==> src/rtl/music_pkg.sv <==
`default_nettype none
// ============================================================================
//  Module      : music_pkg
//  Description : Shared constants, state encoding and the note-to-half-period
//                arithmetic for the music player sequencer.
//  Revision    : 1.0 - initial release
// ============================================================================
package music_pkg;

    // Note code space: 0 is a rest, 1..48 are tuned notes (22 = A4).
    localparam logic [7:0] NOTE_REST = 8'd0;
    localparam logic [7:0] NOTE_MIN  = 8'd1;
    localparam logic [7:0] NOTE_MAX  = 8'd48;

    // Sequencer states.
    localparam logic [1:0] c_ST_IDLE  = 2'd0;
    localparam logic [1:0] c_ST_FETCH = 2'd1;
    localparam logic [1:0] c_ST_WAIT  = 2'd2;
    localparam logic [1:0] c_ST_PLAY  = 2'd3;

    // Half-period in clock cycles of note code n (equal temperament around
    // A4 = 440 Hz at code 22), rounded to the nearest cycle. Only evaluated
    // during elaboration; codes outside 1..48 map to 0 (silent).
    function automatic int half_period(input int clk_hz, input int note);
        real f;
        if (note < 1 || note > 48) begin
            return 0;
        end
        f = 440.0 * (2.0 ** ((real'(note) - 22.0) / 12.0));
        return $rtoi((real'(clk_hz) / (2.0 * f)) + 0.5);
    endfunction

endpackage
`default_nettype wire

==> src/rtl/note_period_lut.sv <==
`default_nettype none
// ============================================================================
//  Module      : note_period_lut
//  Description : Combinational note code -> square-wave half-period table,
//                built at elaboration from the clock frequency. Returns 0 for
//                rests and out-of-range codes.
//  Revision    : 1.0 - initial release
// ============================================================================
module note_period_lut
    import music_pkg::*;
#(
    parameter int CLK_HZ = 100_000_000,
    parameter int HALF_W = 19
) (
    input  logic [7:0]        i_note,
    output logic [HALF_W-1:0] o_half
);

    logic [HALF_W-1:0] w_table [0:63];

    genvar gi;
    generate
        for (gi = 0; gi < 64; gi++) begin : g_table
            assign w_table[gi] = HALF_W'(half_period(CLK_HZ, gi));
        end
    endgenerate

    // Select the table entry only for tuned codes; everything else is silent.
    always_comb begin
        o_half = '0;
        if (i_note >= NOTE_MIN && i_note <= NOTE_MAX) begin
            o_half = w_table[i_note[5:0]];
        end
    end

endmodule
`default_nettype wire

==> src/rtl/music_player.sv <==
`default_nettype none
// ============================================================================
//  Module      : music_player
//  Description : Song sequencer. Steps a synchronous note ROM once per beat,
//                prefetching the next entry to hide the ROM latency, and
//                drives a square-wave buzzer at the current note's pitch.
//                Repeated identical entries play legato.
//  Revision    : 1.0 - initial release
// ============================================================================
module music_player
    import music_pkg::*;
#(
    parameter int CLK_HZ      = 100_000_000,
    parameter int BEAT_CYCLES = 12_500_000,
    parameter int SONG_LEN    = 160
) (
    input  logic       clk,
    input  logic       rst,
    input  logic       start,
    input  logic       pause,
    input  logic       loop,
    output logic [7:0] rom_addr,
    input  logic [7:0] rom_note,
    output logic [7:0] note_cur,
    output logic       buzzer,
    output logic       playing,
    output logic       done
);

    localparam int c_BEAT_W   = (BEAT_CYCLES > 1) ? $clog2(BEAT_CYCLES) : 1;
    // The lowest note has the longest half-period.
    localparam int c_HALF_MAX = half_period(CLK_HZ, 1);
    localparam int c_HALF_W   = $clog2(c_HALF_MAX + 1);

    localparam logic [c_BEAT_W-1:0] c_BEAT_PREF = c_BEAT_W'(BEAT_CYCLES - 3);
    localparam logic [c_BEAT_W-1:0] c_BEAT_LAST = c_BEAT_W'(BEAT_CYCLES - 1);
    localparam logic [7:0]          c_ADDR_LAST = 8'(SONG_LEN - 1);

    logic [1:0]          r_state;
    logic [c_BEAT_W-1:0] r_beat_cnt;
    logic [c_HALF_W-1:0] r_tone_cnt;
    logic                r_stop;      // song ends after the current (last) entry

    logic [c_HALF_W-1:0] w_half;
    logic                w_beat_adv;
    logic                w_entry_end;
    logic                w_load_note;
    logic                w_stop_end;

    note_period_lut #(
        .CLK_HZ (CLK_HZ),
        .HALF_W (c_HALF_W)
    ) u_lut (
        .i_note (note_cur),
        .o_half (w_half)
    );

    assign playing     = (r_state != c_ST_IDLE);
    assign w_beat_adv  = (r_state == c_ST_PLAY) && !pause;
    assign w_entry_end = w_beat_adv && (r_beat_cnt == c_BEAT_LAST);
    // The first note is taken in WAIT even when paused; later notes only at
    // an unpaused beat end.
    assign w_load_note = (r_state == c_ST_WAIT) || (w_entry_end && !r_stop);
    assign w_stop_end  = w_entry_end && r_stop;

    // Sequencer: state, beat timing, ROM address prefetch and note latch.
    always_ff @(posedge clk) begin
        if (rst) begin
            r_state    <= c_ST_IDLE;
            rom_addr   <= 8'd0;
            note_cur   <= NOTE_REST;
            r_beat_cnt <= '0;
            r_stop     <= 1'b0;
            done       <= 1'b0;
        end else begin
            done <= 1'b0;
            case (r_state)
                c_ST_IDLE: begin
                    if (start) begin
                        r_state  <= c_ST_FETCH;
                        rom_addr <= 8'd0;
                        r_stop   <= 1'b0;
                    end
                end
                c_ST_FETCH: begin
                    r_state <= c_ST_WAIT;
                end
                c_ST_WAIT: begin
                    r_state    <= c_ST_PLAY;
                    note_cur   <= rom_note;
                    r_beat_cnt <= '0;
                end
                c_ST_PLAY: begin
                    if (!pause) begin
                        if (r_beat_cnt == c_BEAT_LAST) begin
                            r_beat_cnt <= '0;
                            if (r_stop) begin
                                r_state  <= c_ST_IDLE;
                                done     <= 1'b1;
                                note_cur <= NOTE_REST;
                                rom_addr <= 8'd0;
                                r_stop   <= 1'b0;
                            end else begin
                                note_cur <= rom_note;
                            end
                        end else begin
                            r_beat_cnt <= r_beat_cnt + c_BEAT_W'(1);
                        end
                        // Address changes two cycles before the beat ends so
                        // the ROM output is ready when the note is latched.
                        if (r_beat_cnt == c_BEAT_PREF) begin
                            if (rom_addr == c_ADDR_LAST) begin
                                if (loop) begin
                                    rom_addr <= 8'd0;
                                end else begin
                                    r_stop <= 1'b1;
                                end
                            end else begin
                                rom_addr <= rom_addr + 8'd1;
                            end
                        end
                    end
                end
                default: begin
                    r_state <= c_ST_IDLE;
                end
            endcase
        end
    end

    // Tone generator: toggles the buzzer every half-period of the sounding
    // note; a changed note restarts the phase, an identical one continues.
    always_ff @(posedge clk) begin
        if (rst) begin
            r_tone_cnt <= '0;
            buzzer     <= 1'b0;
        end else if ((w_load_note && (rom_note != note_cur)) || w_stop_end) begin
            r_tone_cnt <= '0;
            buzzer     <= 1'b0;
        end else if (w_half == '0) begin
            r_tone_cnt <= '0;
            buzzer     <= 1'b0;
        end else if (pause && (r_state != c_ST_IDLE)) begin
            buzzer <= 1'b0;
        end else if (r_tone_cnt == (w_half - c_HALF_W'(1))) begin
            r_tone_cnt <= '0;
            buzzer     <= ~buzzer;
        end else begin
            r_tone_cnt <= r_tone_cnt + c_HALF_W'(1);
        end
    end

endmodule
`default_nettype wire

==> config.mk <==
export PLATFORM = ihp-sg13g2
export DESIGN_NAME = music_player
export DESIGN_NICKNAME = d
export VERILOG_FILES = /design/src/rtl/music_pkg.sv /design/src/rtl/note_period_lut.sv /design/src/rtl/music_player.sv
export SDC_FILE = /design/constraint.sdc
export NUM_CORES = 1
export LEC_CHECK = 0
export BUFFER_PORTS_ARGS = -buffer_cell sg13g2_buf_2
export CAP_MARGIN = 20
export CORE_ASPECT_RATIO = 1.4
export CORE_UTILIZATION = 55
export DETAILED_ROUTE_END_ITERATION = 10
export MAX_ROUTING_LAYER = Metal4
export PLACE_DENSITY_LB_ADDON = 0.25
export SYNTH_ARGS = -nofsm -noshare
export SYNTH_HDL_FRONTEND = slang
export SYNTH_SLANG_ARGS = --single-unit
==> constraint.sdc <==
create_clock -name clk -period 3.07 [get_ports clk]
set_clock_uncertainty 0.1 [all_clocks]
set_input_delay 0.614 -clock clk [delete_from_list [all_inputs] [get_ports clk]]
set_output_delay 0.614 -clock clk [all_outputs]
set_load 0.1 [all_outputs]
==> results.txt, run 1 <==
Outcome -> complete, but fails checks
Failing checks -> max-fanout violations
Most frequent cells in the layout -> nor2_1, nand2_1, dfrbpq_1, tiehi, buf_1
Worst hold endpoint -> r_beat_cnt[21]$_SDFFE_PP0P_
Slew margin rel. -> 0.773
Crit path kind -> reg -> reg
DRT antenna net count -> 0
Seq pwr share -> 0.442
Max-fanout violation count -> 1
CTS tree -> built
Synth Cell Area -> 0.00977 mm²
GRT overflow -> 0
Avg Cell Area, Syn -> 13.4 µm²
Post-CTS Setup Inserts -> 0
Starting Density -> 0.561
Routed len/inst -> 24.6 µm
Crit path max-delay cell type -> nor4_2
Gate power share -> 0.149
Skew-Pair Late Insertion Delay -> 0.30 ns
Routability cong. -> 0.770
Clock Power Share -> 0.409
Fin crit period -> 2.71 ns
Metal2 wire length -> 11.0 mm
RSZ-0062 raised after global routing -> false
Final WL -> 20.7 mm
Hpwl dp -> 16.5 mm
Final-report hold violation count -> 0
Hold Path Class -> reg -> reg
Largest stage delay on the critical path -> 0.33 ns
Cells after Synth -> 728
PortBufs -> 31
Initial antenna violation count -> 0
Share of layout cells above drive strength 1 -> 0.0787
TritonCTS sink count -> 64
Die ar. -> 0.0284 mm²
Fin. max-slew vios -> 0
Ys flop type -> dfrbpq_1
Chip Width -> 148 µm
Maximum capacitance violations -> 0
Commonest non-fill, non-tap cell in the layout -> nor2_1
Fmax -> 0.369 GHz
Drt pass-1 iters -> 5
Filler instances -> 948
Post-synthesis register bit count -> 64
Worst-path clk slew -> 0.03 ns
Area of the multi-input gates -> 0.00576 mm²
Top delay family on crit path -> simple AND/OR/NAND/NOR gates
Crit path DAT -> 2.78 ns
Layout Nets -> 854
R2R setup slack -> 0.36 ns
Period utilization -> 0.883
# rows -> 41
Setup WS pre-CTS -> 0.393 ns
Antenna diode count -> 0
Worst path cell trace -> buf_1 > buf_1 > buf_1 > nand2b_1 > a22oi_1 > nand3_1 > nand4_1 > xor2_1 > nor4_2 > nand4_1 > nor4_2 > buf_1 > nor2_1
Setup violators final -> 0
Hold depth -> 2
Worst-Margin Slew -> 0.570 ns
Cell with the most instances on the worst path -> buf_1
Vias post-DR -> 5,553
Largest net degree at the start of global routing -> 17
Resized Gates After CTS -> 0
Cell variety after synth -> 38
VDD IR-drop max -> 0.00190 V
Pwr/cell area -> 237 mW/mm²
Metal4 wire len -> 2.43 mm
Number of vias per cell -> 6.62
Crit. End Element -> flip-flop
Die height -> 193 µm
RR Startpoint -> note_cur[2]$_SDFFE_PP0P_
R2R cell count -> 13
Register Area -> 0.00314 mm²
Global-route wire length before repair -> 33.7 mm
Initial DRC Count -> 728
Lkg Pwr -> 446 nW
Crit Reg-Reg Endpoint -> r_tone_cnt[0]$_SDFFE_PP0N_
Core area -> 0.0174 mm²
Area grow syn2layout -> 13.0%
Remaining DRCs -> 0
Clk buf depth -> 2
Total GRT Usage -> 0.144
Vias in the first global route -> 5,336
Sequential-to-total area share from yosys stat -> 0.321
CTS Hold Buffers Added -> 0
Inserted Clock Buffers -> 17
Worst setup margin -> 0.359 ns
Switching Fraction -> 0.214
Crit-path max FO -> 8
Root Driver -> buf_8
Metal3 routed WL -> 7.19 mm
Hold Slack -> 0.213 ns
HP Start -> r_beat_cnt[21]$_SDFFE_PP0P_
Tap Count -> 0
CP Buf/Inv Count -> 4
CTS H-tree depth -> 4
Net Switching -> 0.561 mW
Setup TNS -> 0 ns
Top-level port count -> 32
Startpoint Class -> flip-flop
Critical Path RT -> 3.14 ns
Yosys warnings -> 1
Int Power -> 2.06 mW
[per-stage QoR]
stage / power (mW) / instance area [µm²] / util / instances
finish: 2.62 / 11000 / 0.634 / 839
global route: 2.71 / 11000 / 0.634 / 839
CTS: 2.63 / 11000 / 0.634 / 839
detailed placement: 1.54 / 10300 / 0.591 / 822
global placement: 1.54 / 10300 / 0.591 / 822
floorplan: 1.47 / 10200 / - / 791
[synthesized netlist by cell type (13+ instances only)]
master / count / area, µm²
buf_2: 18 / 163
nor3_1: 21 / 191
nand2_1: 68 / 494
o21ai_1: 52 / 472
dfrbpq_1: 64 / 3140
a221oi_1: 21 / 305
nand3_1: 29 / 263
nand2b_1: 22 / 200
xor2_1: 31 / 450
and2_1: 16 / 145
a22oi_1: 24 / 260
or2_1: 16 / 145
nor2b_1: 20 / 181
nor2_1: 78 / 566
buf_4: 14 / 203
a21oi_1: 45 / 408
xnor2_1: 29 / 421
inv_1: 36 / 196
nor4_1: 13 / 142
buf_1: 25 / 181
[power by group through the flow]
stage          Clock (mW)  Sequential, mW  Combinational (mW)
2_1_floorplan           0            1.18               0.287
6_report             1.07            1.16               0.390
3_5_place_dp            0            1.17               0.379
4_1_cts              1.09            1.16               0.382
5_1_grt              1.12            1.16               0.428
3_3_place_gp            0            1.16               0.375
[state kept, by name, indices dropped and copies added (netlist names)]
signal	flops
buzzer	1
note_cur	8
r_state	2
r_stop	1
rom_addr	8
done	1
r_tone_cnt	19
r_beat_cnt	24
[final cells by class]
cell class	count	area share
multi-input cells	565	0.522
flip-flops and latches	64	0.284
clock buffers	17	0.0679
repair buffers	92	0.0658
tie cells	64	0.0421
inverters	37	0.0184
[how the worst max path moves through the flow]
stage	from	endpoint	slack, ns	cells past startpoint
2_1_floorplan	note_cur[2]$_SDFFE_PP0P_	r_tone_cnt[18]$_SDFFE_PP0N_	0.79	15
5_1_grt	note_cur[3]$_SDFFE_PP0P_	r_tone_cnt[0]$_SDFFE_PP0N_	0.12	13
3_3_place_gp	note_cur[3]$_SDFFE_PP0P_	r_tone_cnt[0]$_SDFFE_PP0N_	0.46	12
3_5_place_dp	note_cur[3]$_SDFFE_PP0P_	r_tone_cnt[0]$_SDFFE_PP0N_	0.39	12
6_report	note_cur[2]$_SDFFE_PP0P_	r_tone_cnt[0]$_SDFFE_PP0N_	0.36	13
4_1_cts	note_cur[3]$_SDFFE_PP0P_	r_tone_cnt[0]$_SDFFE_PP0N_	0.38	12
[layer usage]
layer | vias to the layer above | GRT usage | part of all wire
Metal4 | 0 | 0.0131 | 0.12
Metal2 | 2482 | 0.302 | 0.53
Metal3 | 351 | 0.122 | 0.35
Metal1 | 2720 | - | -
Metal5 | - | - | 0
[kinds of logic after synthesis]
family                    after synthesis  share of synthesized area
buffers and inverters                  98                     0.0888
DFF                                    64                      0.321
xor gates and xnor gates               60                     0.0892
and+or+nand+nor                       343                      0.318
AOI/OAI and AO/OA                     154                      0.164
other                                   1                   0.000743
muxes                                   8                     0.0190
[tightest hold or removal path, cell delays in order, from the launching register on]
cell and delay (ns):
dfrbpq_1 0.18, inv_1 0.04, a221oi_1 0.06
Power figures use the tool's default switching activity.
==> run 2: changes to the inputs <==
Settings changed: ABC_AREA from default to 1, BUFFER_PORTS_ARGS -buffer_cell sg13g2_buf_2 to default, DONT_BUFFER_PORTS from default to 1.
==> run 2 against run 1 <==
The flow still finishes with violations (max-fanout violations). Final cell count rose by 7.4%. Maximum frequency rose by 6.6%. Combinational power rose by 15%. Global-route usage fell by 0.66 points. Flip-flop and latch count did not move. Hold slack got worse by 0.024 ns. Core utilization fell by 1.2 points. Clock-buffer cell count did not move. Critical endpoint is now r_tone_cnt[10]$_SDFFE_PP0N_. Largest power group unchanged. Highest routed layer unchanged.
==> results.txt, run 2 <==
Outcome -> complete, but fails checks
Failing checks -> max-fanout violations
Initial DRC Count -> 478 (-34%)
Slew margin rel. -> 0.799 (+0.0261)
Critical Path RT -> 3.14 ns (about the same)
Layout Nets -> 916 (+7.3%)
Metal4 wire len -> 2.06 mm (-15%)
Area grow syn2layout -> 10.3%
Register Area -> 0.00314 mm² (unchanged)
Post-CTS Setup Inserts -> 0 (unchanged)
Design Area, Final -> 0.0108 mm² (-1.9%)
Die height -> 193 µm (+0.23%)
Hpwl dp -> 16.0 mm (-2.6%)
Clk buf depth -> 2 (unchanged)
Period utilization -> 0.829 (-0.0544)
Core area -> 0.0174 mm² (unchanged)
Crit-path max FO -> 8 (unchanged)
Ys flop type -> dfrbpq_1
Synth top area share -> 0.319 (-0.00181)
Commonest non-fill, non-tap cell in the layout -> nand2_1
DRT antenna net count -> 0 (unchanged)
RSZ-0062 raised after global routing -> false
Crit path max-delay cell type -> dfrbpq_1
Crit path kind -> reg -> reg
TritonCTS sink count -> 64 (unchanged)
Cells after Synth -> 811 (+11%)
Resized Gates After CTS -> 0 (unchanged)
Placed insts -> 884 (+7.5%)
Top delay family on crit path -> simple AND/OR/NAND/NOR gates
Biggest register -> r_beat_cnt
Area of the multi-input gates -> 0.00563 mm² (-2.1%)
Top post-synthesis cells by area -> dfrbpq_1, nand2_1, nor2_1
Net Switching -> 0.633 mW (+13%)
Cell with the most instances on the worst path -> nand2_1
Sequential-to-total area share from yosys stat -> 0.319 (-0.00181)
Final WL -> 19.9 mm (-3.7%)
Hold Path Class -> reg -> reg
Crit path DAT -> 2.61 ns (-0.17 ns)
Vias in the first global route -> 5,233 (-1.9%)
Max-fanout violation count -> 1 (unchanged)
Tap Count -> 0 (unchanged)
Metal3 routed WL -> 7.06 mm (-1.8%)
Global-route wire length before repair -> 32.5 mm (-3.4%)
Post-synthesis register bit count -> 64 (unchanged)
Largest net degree at the start of global routing -> 19 (+2)
Initial antenna violation count -> 0 (unchanged)
Crit. End Element -> flip-flop
Pwr/cell area -> 249 mW/mm² (+4.9%)
Synth Cell Area -> 0.00982 mm² (+0.56%)
Skew-Pair Late Insertion Delay -> 0.29 ns (about the same)
Worst-Margin Slew -> 0.504 ns (-0.0653 ns)
Count leader, synth -> nand2_1
Gate power share -> 0.167 (+0.018)
Chip Width -> 148 µm (+0.21%)
Inserted Clock Buffers -> 17 (unchanged)
VDD IR-drop max -> 0.00389 V (+100%)
Worst setup margin -> 0.526 ns (+0.167 ns)
Fin. max-slew vios -> 0 (unchanged)
Routability cong. -> 0.750 (-2.7%)
Total GRT Usage -> 0.137 (-0.00655)
Setup violators final -> 0 (unchanged)
Remaining DRCs -> 0 (unchanged)
Int Power -> 2.06 mW (+0.30%)
Total power -> 2.70 mW (+3.0%)
Routed len/inst -> 22.1 µm (-10%)
Setup WS pre-CTS -> 0.596 ns (+0.203 ns)
Fmax -> 0.393 GHz (+6.6%)
Placed Area -> 0.0101 mm² (-2.0%)
Layout Cells excl Fill -> 901 (+7.4%)
Synth area leader -> dfrbpq_1
PortBufs -> 0 (-100%)
Antenna diode count -> 0 (unchanged)
Die ar. -> 0.0286 mm² (+0.44%)
Avg Cell Area, Syn -> 12.1 µm² (-9.7%)
CP Buf/Inv Count -> 3 (-1)
Seq pwr share -> 0.439 (-0.003)
Worst-path clk slew -> 0.03 ns (about the same)
Fin crit period -> 2.54 ns (-0.167 ns)
Most frequent cells in the layout -> nand2_1, inv_1, nor2_1
Final-report hold violation count -> 0 (unchanged)
Top-level port count -> 32 (unchanged)
CTS H-tree depth -> 4 (unchanged)
Maximum capacitance violations -> 0 (unchanged)
Max reg flops -> 24 (unchanged)
CTS tree -> built
Yosys warnings -> 1 (unchanged)
Commonest cells post-synth -> nand2_1, inv_1, nor2_1
Startpoint Class -> flip-flop
Cell variety after synth -> 34 (-11%)
GRT overflow -> 0 (unchanged)
Root Driver -> buf_8
Share of layout cells above drive strength 1 -> 0.101 (+0.0223)
Worst path cell trace -> buf_1 > buf_1 > a21oi_1 > nand2_1 > nor2b_1 > nand3_1 > nand2_1 > nand2_1 > nor2_1 > nand2_1 > nor2b_1 > nand3_1 > nor2_2 > nand4_1 > nand2_2 > buf_1 > nor2b_1
Vias post-DR -> 5,616 (+1.1%)
Largest stage delay on the critical path -> 0.28 ns (-0.05 ns)
Biggest regs -> r_beat_cnt: 24 flops, r_tone_cnt: 19 flops
Hold Slack -> 0.189 ns (-0.0245 ns)
Clock Power Share -> 0.394 (-0.015)
Final core utilization -> 0.622 (-0.0118)
Setup TNS -> 0 ns (unchanged)
Metal2 wire length -> 10.8 mm (-2.3%)
# rows -> 41 (unchanged)
CTS Hold Buffers Added -> 0 (unchanged)
Lkg Pwr -> 452 nW (+1.2%)
Drt pass-1 iters -> 4 (-1)
Starting Density -> 0.564 (+0.00313)
Switching Fraction -> 0.235 (+0.0205)
Number of vias per cell -> 6.23 (-5.8%)
Filler instances -> 992 (+4.6%)
-- run 2: changes by cell type in the layout (fill, tap and decap cells not counted), moves of 20 or more --
| cell | delta |
|---|---|
| inv_1 | +54 |
| a22oi_1 | -22 |
| nand2_2 | +26 |
| nand3_1 | +37 |
| nor3_1 | +20 |
| xor2_1 | -28 |
| buf_2 | -32 |
| nand2_1 | +95 |
| buf_1 | -28 |
-- run 2: cell type report --
type | count | area share
inverters | 100 | 0.0540
tie cells | 64 | 0.0429
multi-input cells | 622 | 0.520
repair buffers | 34 | 0.0241
flip-flops and latches | 64 | 0.290
clock buffers | 17 | 0.0692
-- run 2: routing by layer --
metal,GRT usage,part of all wire
Metal3,0.121,0.35
Metal5,-,0
Metal4,0.0104,0.10
Metal2,0.284,0.54
-- run 2: cell families after synthesis --
kind of cell | share of synthesized area
other | 0.000739
xor gates and xnor gates | 0.0532
AOI/OAI and AO/OA | 0.0983
buffers and inverters | 0.106
and+or+nand+nor | 0.422
DFF | 0.319
-- run 2: worst paths after layout --
check	start	end	slack, ns	depth (start not counted)
max	note_cur[3]$_SDFFE_PP0P_	r_tone_cnt[10]$_SDFFE_PP0N_	0.53	17
min	r_beat_cnt[20]$_SDFFE_PP0P_	r_beat_cnt[20]$_SDFFE_PP0P_	0.19	1
max reg2reg	note_cur[3]$_SDFFE_PP0P_	r_tone_cnt[10]$_SDFFE_PP0N_	0.53	17
min reg2reg	r_beat_cnt[20]$_SDFFE_PP0P_	r_beat_cnt[20]$_SDFFE_PP0P_	0.19	1
-- run 2: power groups by stage --
| stage | logic (mW) | registers (mW) | clock network [mW] |
|---|---|---|---|
| after floorplan | 0.356 | 1.22 | 0 |
| after global placement | 0.435 | 1.19 | 0 |
| after detailed placement | 0.439 | 1.19 | 0 |
| after CTS | 0.442 | 1.18 | 1.08 |
| after global routing | 0.497 | 1.19 | 1.11 |
| final | 0.450 | 1.18 | 1.06 |
==> run 3: changes to the inputs <==
Settings changed: ABC_AREA 1 to 0.
Clock period 3.07 ns to 2.5 ns, I/O delays scaled along.
==> run 3 against run 2 <==
The flow still finishes with violations (max-fanout violations). Via count fell by 0.37%. Clock-buffer cell count did not move. Combinational power rose by 8.2%. Final cell count fell by 6.9%. Register-to-register slack got worse by 0.40 ns. Global-route usage rose by 0.96 points. Flip-flop and latch count did not move. Critical path depth fell by 4. Core utilization rose by 1.1 points. Maximum frequency rose by 7.0%. Critical path type unchanged. Largest cell class unchanged. Largest power group unchanged. Highest routed layer unchanged.
==> results.txt, run 3 (synthesis results as in run 1) <==
Outcome -> complete, but fails checks
Failing checks -> max-fanout violations
Critical Path RT -> 2.57 ns (-0.57 ns)
Final-report hold violation count -> 0 (unchanged)
Hpwl dp -> 17.1 mm (+6.7%)
Worst-path clk slew -> 0.03 ns (about the same)
Worst path cell trace -> buf_2 > buf_2 > buf_1 > or3_1 > nand4_1 > xnor2_1 > nor4_1 > nor3_1 > or4_1 > or3_1 > nor4_2 > buf_4 > nor2_2
Initial DRC Count -> 629 (+32%)
Number of vias per cell -> 6.67 (+7.0%)
Most frequent cells in the layout -> nor2_1, buf_1, nand2_1
DRT antenna net count -> 0 (unchanged)
Initial antenna violation count -> 0 (unchanged)
Fin. max-slew vios -> 0 (unchanged)
Startpoint Class -> flip-flop
Layout Cells excl Fill -> 839 (-6.9%)
Drt pass-1 iters -> 5 (+1)
CTS tree -> built
Die ar. -> 0.0284 mm² (-0.44%)
Max reg flops -> 24 (unchanged)
Fmax -> 0.421 GHz (+7.0%)
Chip Width -> 148 µm (-0.21%)
Biggest register -> r_beat_cnt
Total power -> 3.22 mW (+19%)
Vias post-DR -> 5,595 (-0.37%)
Top-level port count -> 32 (unchanged)
Setup violators final -> 0 (unchanged)
CP Buf/Inv Count -> 4 (+1)
Slew margin rel. -> 0.795 (-0.00399)
Final WL -> 21.3 mm (+7.1%)
Crit path kind -> reg -> reg
Total GRT Usage -> 0.147 (+0.00964)
CTS Hold Buffers Added -> 0 (unchanged)
Routed len/inst -> 25.4 µm (+15%)
Remaining DRCs -> 0 (unchanged)
Commonest non-fill, non-tap cell in the layout -> nor2_1
Maximum capacitance violations -> 0 (unchanged)
Largest stage delay on the critical path -> 0.24 ns (-0.04 ns)
Worst-Margin Slew -> 0.514 ns (+0.0100 ns)
Crit-path max FO -> 8 (unchanged)
Layout Nets -> 854 (-6.8%)
Largest net degree at the start of global routing -> 22 (+3)
Fin crit period -> 2.38 ns (-0.166 ns)
Biggest regs -> r_beat_cnt: 24 flops, r_tone_cnt: 19 flops
Setup TNS -> 0 ns (unchanged)
Period utilization -> 0.951 (+0.122)
Root Driver -> buf_8
CTS H-tree depth -> 4 (unchanged)
VDD IR-drop max -> 0.00308 V (-21%)
Routability cong. -> 0.810 (+8.1%)
Hold Slack -> 0.165 ns (-0.0239 ns)
Share of layout cells above drive strength 1 -> 0.0608 (-0.0402)
TritonCTS sink count -> 64 (unchanged)
Global-route wire length before repair -> 33.9 mm (+4.4%)
RSZ-0062 raised after global routing -> false
Max-fanout violation count -> 1 (unchanged)
Crit path max-delay cell type -> dfrbpq_1
Crit. End Element -> flip-flop
Clk buf depth -> 2 (unchanged)
GRT overflow -> 0 (unchanged)
Pwr/cell area -> 292 mW/mm² (+17%)
Die height -> 193 µm (-0.23%)
Crit path DAT -> 2.45 ns (-0.16 ns)
Starting Density -> 0.561 (-0.00313)
Placed insts -> 820 (-7.2%)
Tap Count -> 0 (unchanged)
Lkg Pwr -> 448 nW (-0.79%)
Inserted Clock Buffers -> 17 (unchanged)
Hold Path Class -> in -> reg
Antenna diode count -> 0 (unchanged)
# rows -> 41 (unchanged)
Core area -> 0.0174 mm² (unchanged)
Area grow syn2layout -> 12.9%
Vias in the first global route -> 5,255 (+0.42%)
Top delay family on crit path -> simple AND/OR/NAND/NOR gates
Skew-Pair Late Insertion Delay -> 0.29 ns (about the same)
PortBufs -> 0 (unchanged)
==> run 3: path summary, 6_finish.rpt <==
kind / cells past startpoint / startpoint / slack [ns] / endpoint
worst max-delay path: 13 / note_cur[2]$_SDFFE_PP0P_ / 0.12 / r_tone_cnt[2]$_SDFFE_PP0N_
worst min-delay path: 1 / rst / 0.16 / r_state[0]$_SDFFE_PP0P_
worst max register to register: 13 / note_cur[2]$_SDFFE_PP0P_ / 0.12 / r_tone_cnt[2]$_SDFFE_PP0N_
worst min register to register: 2 / r_beat_cnt[21]$_SDFFE_PP0P_ / 0.21 / r_beat_cnt[21]$_SDFFE_PP0P_
==> run 3: per-stage QoR <==
| stage | instance area, µm² | setup WS, ns | utilization |
|---|---|---|---|
| 5_1_grt | 11000 | 0.000142 | 0.634 |
| 3_3_place_gp | 10200 | 0.104 | 0.589 |
| 2_1_floorplan | 10200 | 0.222 | - |
| 4_1_cts | 11000 | 0.0790 | 0.632 |
| 3_5_place_dp | 10200 | 0.0838 | 0.589 |
| 6_report | 11000 | 0.122 | 0.634 |
==> run 3: layout make-up <==
cell class / count / area (µm²)
Timing Repair Buffer: 92 / 717
Tie cell: 64 / 464
Sequential cell: 64 / 3140
Fill cell: 922 / 6380
Inverter: 37 / 203
Multi-Input combinational cell: 565 / 5760
Clock buffer: 17 / 749
==> run 3: what timing repair did <==
item,4_1_cts,5_1_grt
setup endpoints to repair,0,20
gates resized for setup,0,5
setup buffers,0,2
==> run 3: metal layers <==
metal,part of all wire,GRT usage,wire length [µm]
Metal5,0,-,0
Metal4,0.14,0.0214,3070
Metal3,0.34,0.126,7260
Metal2,0.52,0.299,11000
==> run 3: report_power, final <==
part	internal, mW	switching (mW)
clock	0.955	0.359
combinational	0.170	0.317
sequential	1.41	0.0127
